<file path="config.mk">
export PLATFORM = ihp-sg13g2
export DESIGN_NAME = fifo_stream_reader_flat
export DESIGN_NICKNAME = d
export VERILOG_FILES = /design/src/rtl/fifo_stream_reader_if.sv /design/src/rtl/fifo_stream_reader.sv /design/src/flat_wrapper.sv
export SDC_FILE = /design/constraint.sdc
export NUM_CORES = 1
export LEC_CHECK = 0
export ABC_AREA = 1
export BUFFER_PORTS_ARGS = -buffer_cell sg13g2_buf_2
export CAP_MARGIN = 20
export CORE_UTILIZATION = 35
export DETAILED_ROUTE_END_ITERATION = 6
export MAX_ROUTING_LAYER = Metal4
export PLACE_DENSITY = 0.56
export REMOVE_ABC_BUFFERS = 1
export SLEW_MARGIN = 15
export SYNTH_ARGS = -nofsm -noshare
export SYNTH_HDL_FRONTEND = slang
export SYNTH_SLANG_ARGS = --single-unit
</file>
<file path="constraint.sdc">
create_clock -name i_clk -period 1.4 [get_ports i_clk]
set_input_delay 0.07 -clock i_clk [delete_from_list [all_inputs] [get_ports i_clk]]
set_output_delay 0.07 -clock i_clk [all_outputs]
set_load 0.05 [all_outputs]
</file>
<file path="src/rtl/fifo_stream_reader_if.sv">
// rtl/fifo_stream_reader_if.sv - FIFO pop side and output stream bundle for fifo_stream_reader
interface fifo_stream_reader_if #(
    parameter int G_WIDTH = 8,
    parameter int G_CNT_W = 16
);
    logic               i_flush;
    logic               o_fifo_rd;
    logic [G_WIDTH-1:0] i_fifo_data;
    logic               i_fifo_empty;
    logic               o_valid;
    logic [G_WIDTH-1:0] o_data;
    logic               i_ready;
    logic [G_CNT_W-1:0] o_count;
    logic               o_underflow;

    modport master (
        input  i_flush, i_fifo_data, i_fifo_empty, i_ready,
        output o_fifo_rd, o_valid, o_data, o_count, o_underflow
    );

    modport slave (
        output i_flush, i_fifo_data, i_fifo_empty, i_ready,
        input  o_fifo_rd, o_valid, o_data, o_count, o_underflow
    );
endinterface

</file>
<file path="src/rtl/fifo_stream_reader.sv">
// rtl/fifo_stream_reader.sv - FIFO read-side consumer with 2-entry prefetch/skid buffer
module fifo_stream_reader #(
    parameter int G_WIDTH = 8,
    parameter int G_CNT_W = 16
) (
    input  logic                  i_clk,
    input  logic                  i_rst_n,
    fifo_stream_reader_if.master  bus
);
    typedef enum logic [1:0] {
        S_EMPTY = 2'd0,
        S_ONE   = 2'd1,
        S_TWO   = 2'd2
    } state_t;

    state_t             state_q, state_d;
    logic [G_WIDTH-1:0] out_q, out_d;
    logic [G_WIDTH-1:0] skid_q, skid_d;
    logic               inflight_q;
    logic [G_CNT_W-1:0] count_q, count_d;
    logic               underflow_q, underflow_d;

    logic               pop;
    logic               ret;
    logic               rd;
    logic [1:0]         occ;
    logic [1:0]         committed;

    always_ff @(posedge i_clk or negedge i_rst_n) begin
        if (!i_rst_n) begin
            state_q     <= S_EMPTY;
            out_q       <= '0;
            skid_q      <= '0;
            inflight_q  <= 1'b0;
            count_q     <= '0;
            underflow_q <= 1'b0;
        end else begin
            state_q     <= state_d;
            out_q       <= out_d;
            skid_q      <= skid_d;
            inflight_q  <= rd;
            count_q     <= count_d;
            underflow_q <= underflow_d;
        end
    end

    always_comb begin
        state_d     = state_q;
        out_d       = out_q;
        skid_d      = skid_q;
        occ         = 2'd0;
        pop         = (state_q != S_EMPTY) && bus.i_ready;
        ret         = inflight_q && !bus.i_flush;

        case (state_q)
            S_ONE:   occ = 2'd1;
            S_TWO:   occ = 2'd2;
            default: occ = 2'd0;
        endcase

        // Words already owned by this block once this clk's pop leaves; never exceeds buffer depth.
        committed   = occ + {1'b0, inflight_q} - {1'b0, pop};
        rd          = i_rst_n && !bus.i_flush && !bus.i_fifo_empty && (committed < 2'd2);

        count_d     = count_q + {{(G_CNT_W-1){1'b0}}, pop};
        underflow_d = underflow_q | (rd & bus.i_fifo_empty);

        if (bus.i_flush) begin
            state_d = S_EMPTY;
        end else begin
            case (state_q)
                S_EMPTY: begin
                    if (ret) begin
                        out_d   = bus.i_fifo_data;
                        state_d = S_ONE;
                    end
                end
                S_ONE: begin
                    if (ret && !pop) begin
                        skid_d  = bus.i_fifo_data;
                        state_d = S_TWO;
                    end else if (ret && pop) begin
                        out_d   = bus.i_fifo_data;
                    end else if (pop) begin
                        state_d = S_EMPTY;
                    end
                end
                S_TWO: begin
                    if (pop) begin
                        out_d   = skid_q;
                        state_d = S_ONE;
                    end
                end
                default: state_d = S_EMPTY;
            endcase
        end
    end

    assign bus.o_fifo_rd   = rd;
    assign bus.o_valid     = (state_q != S_EMPTY);
    assign bus.o_data      = out_q;
    assign bus.o_count     = count_q;
    assign bus.o_underflow = underflow_q;
endmodule
</file>
<file path="src/flat_wrapper.sv">
// flat-port wrapper written by rule: the top's interface ports become plain ports
module fifo_stream_reader_flat 
#(
    parameter int G_WIDTH = 8,
    parameter int G_CNT_W = 16
)
  (i_clk, i_rst_n, bus_i_flush, bus_i_fifo_data, bus_i_fifo_empty, bus_i_ready, bus_o_fifo_rd, bus_o_valid, bus_o_data, bus_o_count, bus_o_underflow);
  fifo_stream_reader_if #(.G_WIDTH(G_WIDTH), .G_CNT_W(G_CNT_W)) bus_i ();
  input  logic i_clk;
  input  logic i_rst_n;
  input wire logic [$bits(bus_i.i_flush)-1:0] bus_i_flush;
  input wire logic [$bits(bus_i.i_fifo_data)-1:0] bus_i_fifo_data;
  input wire logic [$bits(bus_i.i_fifo_empty)-1:0] bus_i_fifo_empty;
  input wire logic [$bits(bus_i.i_ready)-1:0] bus_i_ready;
  output wire logic [$bits(bus_i.o_fifo_rd)-1:0] bus_o_fifo_rd;
  output wire logic [$bits(bus_i.o_valid)-1:0] bus_o_valid;
  output wire logic [$bits(bus_i.o_data)-1:0] bus_o_data;
  output wire logic [$bits(bus_i.o_count)-1:0] bus_o_count;
  output wire logic [$bits(bus_i.o_underflow)-1:0] bus_o_underflow;
  assign bus_i.i_flush = bus_i_flush;
  assign bus_i.i_fifo_data = bus_i_fifo_data;
  assign bus_i.i_fifo_empty = bus_i_fifo_empty;
  assign bus_i.i_ready = bus_i_ready;
  assign bus_o_fifo_rd = bus_i.o_fifo_rd;
  assign bus_o_valid = bus_i.o_valid;
  assign bus_o_data = bus_i.o_data;
  assign bus_o_count = bus_i.o_count;
  assign bus_o_underflow = bus_i.o_underflow;
  fifo_stream_reader #(.G_WIDTH(G_WIDTH), .G_CNT_W(G_CNT_W)) u_core (.i_clk(i_clk), .i_rst_n(i_rst_n), .bus(bus_i));
endmodule
</file>
Word-level counts from Yosys, hierarchy flattened
Cells that the tools add are included.
Widths: inputs -> output; s select.
{ "word_totals": {"memories": 0, "latch_bits": 0, "reg_bits": 36, "ram_bits": 0, "word_cells": 52, "rom_bits": 0, "out_inout_bits": 27, "inputBits": 13} }
{ "op_classes": {"eq_ne": 10, "div": 0, "n_mux": 13, "shifts": 0, "n_mul": 0, "bitwise": 3, "addsub": 3, "magnitude_cmp": 1, "reduce_logical": 16} }
{ "ops": {"columns": ["cell", "n"], "rows": [
  ["$mux 8", 4],
  ["$pmux 8 s3", 1],
  ["$add 16x1->16", 1],
  ["$mux 2", 6],
  ["$logic_and 1x1->1", 7],
  ["$ne 2x1->1 const B", 3],
  ["$ne 3x2->1 const B", 2],
  ["$pmux 2 s3", 1],
  ["$reduce_and 6->1", 1],
  ["$ne 4x2->1 const B", 1],
  ["$ne 4x3->1 const B", 1],
  ["$pmux 2 s2", 1],
  ["$reduce_and 4->1", 1],
  ["$logic_not 1->1", 3],
  ["$reduce_and 3->1", 1],
  ["$reduce_bool 3->1", 1],
  ["$add 2x1->2", 1],
  ["$eq 2x1->1 const B", 1],
  ["$eq 2x2->1 const B", 1],
  ["$logic_not 2->1", 1],
  ["$lt 2x2->1 const B", 1],
  ["$ne 2x2->1 const B", 1],
  ["$reduce_bool 2->1", 1],
  ["$sub 2x1->2", 1],
  ["3 further kinds", 3]
]} }

Logic depth before layout (Yosys ltp)
Gate-level depths: netlist of run 1.
{ "depth": {"depth_word": 8, "depth_mapped": 11, "ltp_nobuf": 11} }

Worst setup path before layout of run 1
OpenSTA, ideal clock, no wires.
{ "synth_timing": {"kind": "register to register", "start": "register u_core.count_q[0] (netlist: u_core.bus.o_count[0])", "end": "register u_core.count_q[15] (netlist: u_core.bus.o_count[15])", "arrival_time_ns": 1.670, "t_required_ns": 1.279, "path_slack_ns": -0.391, "path_buffers": 0, "synth_period_minus_slack_ns": 1.791, "path_stages_with_launch": 12, "setup_time_ns": 0.121, "path_cell_list": "dfrbpq_1 inv_1 nor3_2 nand4_1 nor3_2 nand3_1 nor3_2 nand3_1 nor2_1 nand3_1 nand2_1 nand2_1"} }
{ "synth_via": {"elab_chain_cells": 1} }
{ "synth_lines": {"columns": ["element", "line_no", "text"], "rows": [
  ["start, declared", "fifo_stream_reader.sv:20", "logic [G_CNT_W-1:0] count_q, count_d;"],
  ["start signal, assigned", "fifo_stream_reader.sv:42", "count_q <= count_d;"],
  ["$add 16x1->16", "fifo_stream_reader.sv:65", "count_d = count_q + {{(G_CNT_W-1){1'b0}}, pop};"],
  ["via u_core.count_d[15]", "fifo_stream_reader.sv:20", null]
]} }
The timed path passes the listed nets, and every way through them passes these cells.
A chain may end at the register's enable or synchronous reset.

Final worst setup path of run 1
Ends and elaborated chain as after synthesis.

==> summary.md, run 1 <==
| Metric | Value |
|---|---|
| Worst-case clock buffer depth | 2 |
| Clock-pin slew on the worst setup and hold paths | 0.04 ns |
| Post-route ant nets | 0 |
| Total track usage | 0.0664 |
| Synthesized flop and latch total | 35 |
| Via density | 5.10 |
| Worst Path Arrival | 1.46 ns |
| Worst Setup Path Type | reg2reg |
| Worst Skew | 0.00306 ns |
| Via Count | 1235 |
| Pwr/cell area | 912 nW/µm² |
| Largest area contributor in the netlist | dfrbpq_1 |
| Setup TNS | 0 ns |
| Number of H-tree levels | 3 |
| Initial Util | 0.366 |
| Number of nets in the layout | 252 |
| Num ports | 40 |
| CP max FO | 3 |
| First-pass GRT wire length | 8010 µm |
| Per-cell routed wire length | 20.2 µm |
| Setup crit start kind | flip-flop |
| Fmax | 737 MHz |
| Post-synthesis cell count | 172 |
| Seq/Total Area, Yosys | 0.598 |
| Chip height | 126 µm |
| Ant diodes | 0 |
| Fin worst setup slack | 0.0425 ns |
| Layout cell share with drive strength beyond 1 | 0.240 |
| Tapcell Cnt | 0 |
| Finished Core Util | 0.449 |
| Status | complete, no violations |
| Mapped Area | 2870 µm² |
| Core area | 7850 µm² |
| Final period utilization | 0.970 |
| Post-DP HPWL | 3810 µm |
| Die area | 15800 µm² |
| Final hold vios | 0 |
| MaxCap Viol Count | 0 |
| Lkg Pwr | 284 nW |
| Netlist cell types | 20 |
| Initial antenna violation count | 0 |
| Final GP Congestion | 0.631 |
| Critical Path RT | 1.51 ns |
| Clk sinks | 35 |
| Vias in the first global route | 1336 |
| Non-Filler Instances | 242 |
| Die width | 126 µm |
| Total CTS buffers | 9 |
| Cell Rows | 23 |
| Unrepaired setup endpoints after global routing | yes |
| Worst slew margin | 0.913 |
| Element type at the critical path end | flip-flop |
| Port Buffers | 38 |
| CTS tree | done |
| Worst Tran Pin Value | 0.218 ns |
| WL final | 4900 µm |
| Largest net degree at the start of global routing | 9 |
| Initial DRC Count | 49 |
| Dpl ws | 0.0121 ns |
| Crit path time final | 1.36 ns |
| Max-fanout violation count | 0 |
| Synth warn | 1 |
| Pre-antenna DRT Iters | 4 |
| Cells after DPL | 224 |
| CTS root buf | buf_4 |
| GRT Residual Overflow | 0 |
| Worst-Skew Late Latency | 0.22 ns |
| Final Max Tran Viols | 0 |
| Residual DRC | 0 |
| Area Overhead vs Synth | 22.8% |
| Mean Syn Cell Area | 16.7 µm² |
| Hold WS | 0.0391 ns |
| Share of the synthesized area in the top cell type | 0.598 |
| Max VDD drop | 0.00782 V |
| Synth area leaders | dfrbpq_1, a21oi_1, nor2_1, inv_1, nand2_1 |
| Final Setup Violations | 0 |
| Hold Path Class | in2reg |
[final cells by class]
cell class / count / area, µm²
clock buffers: 9 / 131
clock inverters: 5 / 27.2
fillers: 495 / 4320
inverters: 24 / 134
multi-input cells: 106 / 974
flip-flops and latches: 35 / 1720
tie cells: 1 / 7.26
repair buffers: 62 / 528
[path summary, 6_finish.rpt]
kind                       cells past startpoint  slack (ns)                       startpoint                                to
min in group asynchronous                      1        0.08                          i_rst_n   u_core.bus.o_count[9]$_DFF_PN0_
max reg2reg                                   10        0.04  u_core.bus.o_count[0]$_DFF_PN0_  u_core.bus.o_count[15]$_DFF_PN0_
min                                            3        0.04               bus_i_fifo_data[2]      u_core.skid_q[2]$_DFFE_PN0P_
max                                           10        0.04  u_core.bus.o_count[0]$_DFF_PN0_  u_core.bus.o_count[15]$_DFF_PN0_
max in group asynchronous                      3        0.84                          i_rst_n  u_core.bus.o_data[5]$_DFFE_PN0P_
min reg2reg                                    1        0.29  u_core.bus.o_count[8]$_DFF_PN0_   u_core.bus.o_count[8]$_DFF_PN0_
[layer usage]
layer,vias to the layer above,GRT usage,wire (µm)
Metal5,-,-,0
Metal4,0,0.00151,72
Metal3,13,0.0769,2270
Metal2,508,0.117,2550
Metal1,714,-,-
[through the flow]
stage	power [mW]	area, µm²
final	3.21	3520
after global routing	3.38	3520
after CTS	3.24	3490
after detailed placement	2.74	3310
after global placement	2.73	3310
after floorplan	2.45	2830
[kinds of logic after synthesis]
| kind of cell | Yosys count | share of synthesized area |
|---|---|---|
| XOR/XNOR | 9 | 0.0455 |
| buffers and inverters | 30 | 0.0614 |
| other | 1 | 0.00253 |
| AO/OA/AOI/OAI | 33 | 0.105 |
| flip-flops | 35 | 0.598 |
| AND/OR/NAND/NOR | 64 | 0.188 |
[power breakdown]
| group | internal, mW | switching, mW | total (mW) |
|---|---|---|---|
| logic | 0.271 | 0.603 | 0.874 |
| registers | 1.75 | 0.106 | 1.86 |
| clock network | 0.246 | 0.234 | 0.480 |
[what timing repair did]
action / 4_1_cts / 5_1_grt
resized for setup: 2 / 3
pin swaps: 0 / 2
setup endpoints to repair: 1 / 6
setup buffers: 0 / 3
hold endpoints to repair: 1 / 0
hold buffers: 1 / 0
[cell usage after synthesis, drive strengths merged]
| cell type | n |
|---|---|
| a21oi | 22 |
| nor2 | 28 |
| nor3 | 6 |
| nand4 | 1 |
| dfrbpq | 35 |
| and2 | 1 |
| xor2 | 4 |
| tielo | 1 |
| xnor2 | 5 |
| a22oi | 1 |
| o21ai | 10 |
| nand3 | 7 |
| nor2b | 5 |
| nor4 | 1 |
| inv | 24 |
| nand2 | 15 |
| buf | 6 |
[critical path: stages, from the launching register on]
cell	delay (ns)
dfrbpq_2	0.19
inv_2	0.03
nor3_2	0.10
nand4_1	0.15
nor3_2	0.11
nand3_1	0.12
nor3_2	0.10
nand3_1	0.14
nor3_2	0.15
nand3_1	0.10
nand2_1	0.05
[cells in the final DEF, fill, tap and decap left out, drive strengths merged]
cell type,instances
a21oi,22
a22oi,1
and2,1
buf,70
dfrbpq,35
dlygate4sd3,1
inv,29
nand2,15
nand3,7
nand4,1
nor2,28
nor2b,5
nor3,6
nor4,1
o21ai,10
tielo,1
xnor2,5
xor2,4
[registers in the layout (all words and copies together) (netlist names)]
signal	flops
u_core.bus.o_data	8
u_core.skid_q	8
u_core.inflight_q	1
u_core.bus.o_count	16
u_core.state_q	2
No activity file was read; power rests on OpenSTA's default activity.
==> run 2: changes to the inputs <==
--- a/config.mk
+++ b/config.mk
@@ -8,10 +8,12 @@
 export ABC_AREA = 1
 export BUFFER_PORTS_ARGS = -buffer_cell sg13g2_buf_2
 export CAP_MARGIN = 20
+export CELL_PAD_IN_SITES_DETAIL_PLACEMENT = 1
+export CELL_PAD_IN_SITES_GLOBAL_PLACEMENT = 1
 export CORE_UTILIZATION = 35
 export DETAILED_ROUTE_END_ITERATION = 6
 export MAX_ROUTING_LAYER = Metal4
-export PLACE_DENSITY = 0.56
+export PLACE_DENSITY = 0.69
 export REMOVE_ABC_BUFFERS = 1
 export SLEW_MARGIN = 15
 export SYNTH_ARGS = -nofsm -noshare
==> summary.md, run 2 (synthesized netlist as in run 1, its figures left out) <==
| Metric | Value |
|---|---|
| Clock-pin slew on the worst setup and hold paths | 0.04 ns (about the same) |
| Post-DP HPWL | 4300 µm (+13%) |
| Initial Util | 0.366 (unchanged) |
| Crit path time final | 1.47 ns (+0.109 ns) |
| Die width | 126 µm (unchanged) |
| Residual DRC | 0 (unchanged) |
| Clk sinks | 35 (unchanged) |
| Hold Path Depth | 3 (unchanged) |
| Setup crit start kind | flip-flop |
| Tapcell Cnt | 0 (unchanged) |
| Critical Path RT | 1.51 ns (about the same) |
| Crit path from | u_core.bus.o_count[0]$_DFF_PN0_ |
| Unrepaired setup endpoints after global routing | yes |
| Pwr/cell area | 912 nW/µm² (about the same) |
| Vias in the first global route | 1481 (+11%) |
| Layout cell share with drive strength beyond 1 | 0.240 (+0.000488) |
| Sw power | 0.996 mW (+5.6%) |
| WL Metal4 | 73 µm (+1.4%) |
| CP max FO | 3 (unchanged) |
| Lkg Pwr | 257 nW (-9.6%) |
| Area of placed instances | 3320 µm² (+0.22%) |
| Initial antenna violation count | 0 (unchanged) |
| Worst Path Arrival | 1.58 ns (+0.12 ns) |
| Core area | 7850 µm² (unchanged) |
| Logic pwr share | 0.287 (+0.015) |
| Wl on Metal2 | 2930 µm (+15%) |
| First-pass GRT wire length | 8960 µm (+12%) |
| Initial DRC Count | 43 (-12%) |
| Length in cells of the worst reg-to-reg path | 11 (+1) |
| Via density | 5.26 (+3.0%) |
| Largest net degree at the start of global routing | 9 (unchanged) |
| Element type at the critical path end | flip-flop |
| Status | finished with violations |
| R2R Setup Slk | -0.07 ns (-0.11 ns) |
| Most common cell after layout, fill and taps aside | buf_2 |
| Total track usage | 0.0741 (+0.00770) |
| Worst Tran Pin Value | 0.228 ns (+0.00975 ns) |
| Hold path startpoint | bus_i_fifo_data[3] |
| Number of nets in the layout | 264 (+4.8%) |
| Failing checks | negative setup slack |
| Final GP Congestion | 0.609 (-3.5%) |
| Final hold vios | 0 (unchanged) |
| Internal | 2.30 mW (+1.4%) |
| WL final | 5850 µm (+20%) |
| Max-fanout violation count | 0 (unchanged) |
| Chip height | 126 µm (unchanged) |
| Die area | 15800 µm² (unchanged) |
| Non-Filler Instances | 254 (+5.0%) |
| Hold Path Class | in2reg |
| Worst-case clock buffer depth | 2 (unchanged) |
| CTS tree | done |
| Cells after DPL | 225 (+0.45%) |
| Fmax | 682 MHz (-7.5%) |
| Worst Setup Path Type | reg2reg |
| Area Overhead vs Synth | 26.1% |
| Number of H-tree levels | 3 (unchanged) |
| Final Setup Violations | 3 (+3) |
| Final non-filler cell area | 3620 µm² (+2.7%) |
| Port Buffers | 38 (unchanged) |
| Final period utilization | 1.05 (+0.0781) |
| Clk network pwr share | 0.149 (about the same) |
| Num ports | 40 (unchanged) |
| Setup TNS | -0.171 ns (-0.171 ns) |
| Most frequent cells in the layout | buf_2, buf_1, dfrbpq_1 |
| Per-cell routed wire length | 23.0 µm (+14%) |
| Post-route ant nets | 0 (unchanged) |
| Switching Share | 0.302 (+0.00843) |
| Final Max Tran Viols | 0 (unchanged) |
| Ant diodes | 0 (unchanged) |
| Fin worst setup slack | -0.0669 ns (-0.109 ns) |
| Reg power frac | 0.564 (-0.015) |
| Total CTS buffers | 9 (unchanged) |
| Worst-Skew Late Latency | 0.23 ns (about the same) |
| WL Metal3 | 2850 µm (+25%) |
| Crit Reg-Reg Startpoint | u_core.bus.o_count[0]$_DFF_PN0_ |
| GRT Residual Overflow | 0 (unchanged) |
| Worst Skew | 0.00658 ns (+0.00352 ns) |
| Worst slew margin | 0.909 (-0.00389) |
| MaxCap Viol Count | 0 (unchanged) |
| Pre-antenna DRT Iters | 4 (unchanged) |
| Cell Rows | 23 (unchanged) |
| Max VDD drop | 0.00352 V (-55%) |
| CTS root buf | buf_4 |
| Via Count | 1335 (+8.1%) |
| Max FFs per register | 16 (unchanged) |
-- run 2: final timing paths --
| path | to |
|---|---|
| max in group asynchronous | u_core.bus.o_count[5]$_DFF_PN0_ |
| worst max register to register | u_core.bus.o_count[15]$_DFF_PN0_ |
| min in group asynchronous | u_core.skid_q[4]$_DFFE_PN0P_ |
| worst min-delay path | u_core.skid_q[3]$_DFFE_PN0P_ |
| worst max-delay path | u_core.bus.o_count[15]$_DFF_PN0_ |
| worst min register to register | u_core.skid_q[2]$_DFFE_PN0P_ |
-- run 2: through the flow --
stage          setup WS [ns]  total power, mW  hold slack [ns]   util
3_5_place_dp         -0.0489             2.76            0.207  0.423
6_report             -0.0669             3.30           0.0287  0.461
5_1_grt               -0.213             3.47           0.0107  0.461
3_3_place_gp          0.0470             2.73            0.211  0.423
4_1_cts              -0.0339             3.27           0.0221  0.450
2_1_floorplan         -0.391             2.45            0.167      -
-- run 2: layout make-up --
class                   count  area, µm²
tie cells                   1       7.26
repair buffers             74        619
flip-flops and latches     35       1720
clock buffers               9        131
multi-input cells         106        978
inverters                  24        134
clock inverters             5       27.2
fillers                   570       4230
-- run 2: critical path: stages, from the launching register on --
cell and delay [ns]:
dfrbpq_2 0.19, inv_2 0.03, nor3_2 0.11, nand4_1 0.17, nor3_2 0.11, nand3_1 0.14
nor3_2 0.12, nand3_1 0.17, nor2_1 0.12, nand3_1 0.09, nand2_1 0.04, nand2_1 0.04
-- run 2: layer usage --
metal | vias to the layer above | share of wire | GRT usage
Metal1 | 735 | - | -
Metal2 | 588 | 0.50 | 0.123
Metal3 | 12 | 0.49 | 0.0928
Metal4 | 0 | 0.012 | 0
Metal5 | - | 0 | -
-- run 2: timing repair --
item / in CTS / in global routing
hold buffers: 1 / 0
hold endpoints to repair: 1 / 0
setup endpoints to repair: 4 / 6
setup buffers: 5 / 13
pin swaps: 2 / 1
resized for setup: 4 / 4
-- run 2: power by group through the flow --
stage	Clock (mW)	Combinational, mW	Sequential (mW)
after global placement	0	0.870	1.86
final	0.492	0.946	1.86
after floorplan	0	0.282	2.17
after global routing	0.555	1.02	1.89
after CTS	0.508	0.906	1.86
after detailed placement	0	0.880	1.87
==> run 3: changes to the inputs <==
--- a/config.mk
+++ b/config.mk
@@ -9,11 +9,11 @@
 export BUFFER_PORTS_ARGS = -buffer_cell sg13g2_buf_2
 export CAP_MARGIN = 20
 export CELL_PAD_IN_SITES_DETAIL_PLACEMENT = 1
-export CELL_PAD_IN_SITES_GLOBAL_PLACEMENT = 1
-export CORE_UTILIZATION = 35
+export CELL_PAD_IN_SITES_GLOBAL_PLACEMENT = 2
+export CORE_UTILIZATION = 31
 export DETAILED_ROUTE_END_ITERATION = 6
 export MAX_ROUTING_LAYER = Metal4
-export PLACE_DENSITY = 0.69
+export PLACE_DENSITY = 0.73
 export REMOVE_ABC_BUFFERS = 1
 export SLEW_MARGIN = 15
 export SYNTH_ARGS = -nofsm -noshare
==> summary.md, run 3 (synthesized netlist as in run 1, its figures left out) <==
| Metric | Value |
|---|---|
| Status | finished with violations |
| Failing checks | negative setup slack |
| Critical Path RT | 1.51 ns (about the same) |
| Post-route ant nets | 0 (unchanged) |
| First-pass GRT wire length | 8510 µm (-5.0%) |
| Core area | 9030 µm² (+15%) |
| Non-Filler Instances | 253 (-0.39%) |
| Layout cell share with drive strength beyond 1 | 0.233 (-0.00696) |
| Dpl ws | -0.0225 ns (+0.0264 ns) |
| Finished Core Util | 0.400 (-0.0611) |
| Ant diodes | 0 (unchanged) |
| Cell Rows | 25 (+8.7%) |
| WL final | 5530 µm (-5.5%) |
| Crit path time final | 1.41 ns (-0.0542 ns) |
| Final period utilization | 1.01 (-0.0387) |
| Die width | 131 µm (+4.5%) |
| Pre-antenna DRT Iters | 4 (unchanged) |
| Clock-pin slew on the worst setup and hold paths | 0.04 ns (about the same) |
| WL Metal4 | 0 µm (-100%) |
| Most frequent cells in the layout | buf_2, dfrbpq_1, buf_1 |
| GRT Residual Overflow | 0 (unchanged) |
| Per-cell routed wire length | 21.9 µm (-5.2%) |
| Die area | 17200 µm² (+9.2%) |
| Setup TNS | -0.0127 ns (+0.158 ns) |
| Fin worst setup slack | -0.0127 ns (+0.0542 ns) |
| Number of H-tree levels | 3 (unchanged) |
| Hold Path Class | in2reg |
| Area of placed instances | 3320 µm² (about the same) |
| Worst Skew | 0.00503 ns (-0.00155 ns) |
| Unrepaired setup endpoints after global routing | yes |
| Largest net degree at the start of global routing | 9 (unchanged) |
| Cells after DPL | 224 (-0.44%) |
| CTS root buf | buf_4 |
| Final Max Tran Viols | 0 (unchanged) |
| Post-DP HPWL | 4080 µm (-5.0%) |
| Pwr Total | 3.26 mW (-1.1%) |
| Final hold vios | 0 (unchanged) |
| CP max FO | 3 (unchanged) |
| Total track usage | 0.0631 (-0.0110) |
| CTS tree | done |
| Lkg Pwr | 332 nW (+29%) |
| Worst Path Arrival | 1.52 ns (-0.06 ns) |
| Chip height | 131 µm (+4.5%) |
| Vias in the first global route | 1366 (-7.8%) |
| Via density | 5.25 (-0.13%) |
| Worst Setup Path Type | reg2reg |
| Initial Util | 0.318 (-0.0478) |
| Initial DRC Count | 58 (+35%) |
| Worst Tran Pin Value | 0.310 ns (+0.0820 ns) |
| Max FFs per register | 16 (unchanged) |
| Initial antenna violation count | 0 (unchanged) |
| Port Buffers | 38 (unchanged) |
| Max-fanout violation count | 0 (unchanged) |
| Clk sinks | 35 (unchanged) |
| Max VDD drop | 0.00327 V (-7.1%) |
| Final Setup Violations | 1 (-2) |
| Tapcell Cnt | 0 (unchanged) |
| Final GP Congestion | 0.592 (-2.7%) |
| DR top layer | Metal3 |
| Final non-filler cell area | 3610 µm² (-0.20%) |
| Fmax | 708 MHz (+3.8%) |
| Worst-case clock buffer depth | 2 (unchanged) |
| Via Count | 1328 (-0.52%) |
| WL Metal3 | 2850 µm (-0.14%) |
| Worst-Skew Late Latency | 0.22 ns (about the same) |
| Most common cell after layout, fill and taps aside | buf_2 |
| MaxCap Viol Count | 0 (unchanged) |
| Setup crit start kind | flip-flop |
| Residual DRC | 0 (unchanged) |
| Total CTS buffers | 9 (unchanged) |
| Num ports | 40 (unchanged) |
| Hold WS | 0.0296 ns (+0.000913 ns) |
| Pwr/cell area | 903 nW/µm² (-0.95%) |
| Wl on Metal2 | 2680 µm (-8.4%) |
| Worst slew margin | 0.876 (-0.0327) |
| Number of nets in the layout | 263 (-0.38%) |
| Area Overhead vs Synth | 25.8% |
| Element type at the critical path end | flip-flop |
-- run 3: cell types whose count changed in the layout (fill, tap and decap cells not counted) --
cell | previous run | this run
buf_1 | 33 | 31
inv_1 | 27 | 28
nor2b_2 | 1 | 0
dfrbpq_2 | 3 | 2
nor2b_1 | 4 | 5
inv_2 | 2 | 1
dfrbpq_1 | 32 | 33
buf_4 | 9 | 10
-- run 3: worst max-delay path: stages, from the launching register on --
cell	delay, ns
dfrbpq_2	0.20
nor2_2	0.04
nor3_2	0.10
nand4_1	0.16
nor3_2	0.11
nand3_1	0.13
nor3_2	0.11
nand3_1	0.14
nor2_1	0.12
nand3_1	0.09
nand2_1	0.05
nand2_1	0.04
-- run 3: path summary, 6_finish.rpt --
path                            cells after the start                     startpoint                          endpoint  slack, ns
worst min register to register                      2   u_core.skid_q[6]$_DFFE_PN0P_      u_core.skid_q[6]$_DFFE_PN0P_       0.29
worst max register to register                     11  u_core.state_q[0]$_DFFE_PN0P_  u_core.bus.o_count[15]$_DFF_PN0_      -0.01
max in group asynchronous                           2                        i_rst_n  u_core.bus.o_data[5]$_DFFE_PN0P_       1.00
worst max-delay path                               11  u_core.state_q[0]$_DFFE_PN0P_  u_core.bus.o_count[15]$_DFF_PN0_      -0.01
worst min-delay path                                3             bus_i_fifo_data[6]      u_core.skid_q[6]$_DFFE_PN0P_       0.03
min in group asynchronous                           1                        i_rst_n  u_core.bus.o_count[15]$_DFF_PN0_       0.09
-- run 3: area by class of cell --
cell class	instances	area (µm²)
clock buffer	9	131
clock inverter	5	27.2
fill	652	5420
inverter	24	132
multi-input combinational	106	974
sequential	35	1720
tie	1	7.26
timing repair buffer	73	619
-- run 3: report_power, final --
group	switching, mW	internal (mW)
Combinational	0.623	0.296
Clock	0.240	0.246
Sequential	0.106	1.75
-- run 3: timing repair --
action / CTS / global route
setup buffers: 2 / 13
hold buffers: 1 / 0
gates resized for setup: 1 / 3
endpoints found under the hold margin: 1 / 0
setup endpoints to repair: 2 / 5
pin swaps: 0 / 2
-- run 3: routing by layer --
metal	track usage	vias up
Metal1	-	731
Metal2	0.0985	597
Metal3	0.0838	0
Metal4	0	0
Metal5	-	-
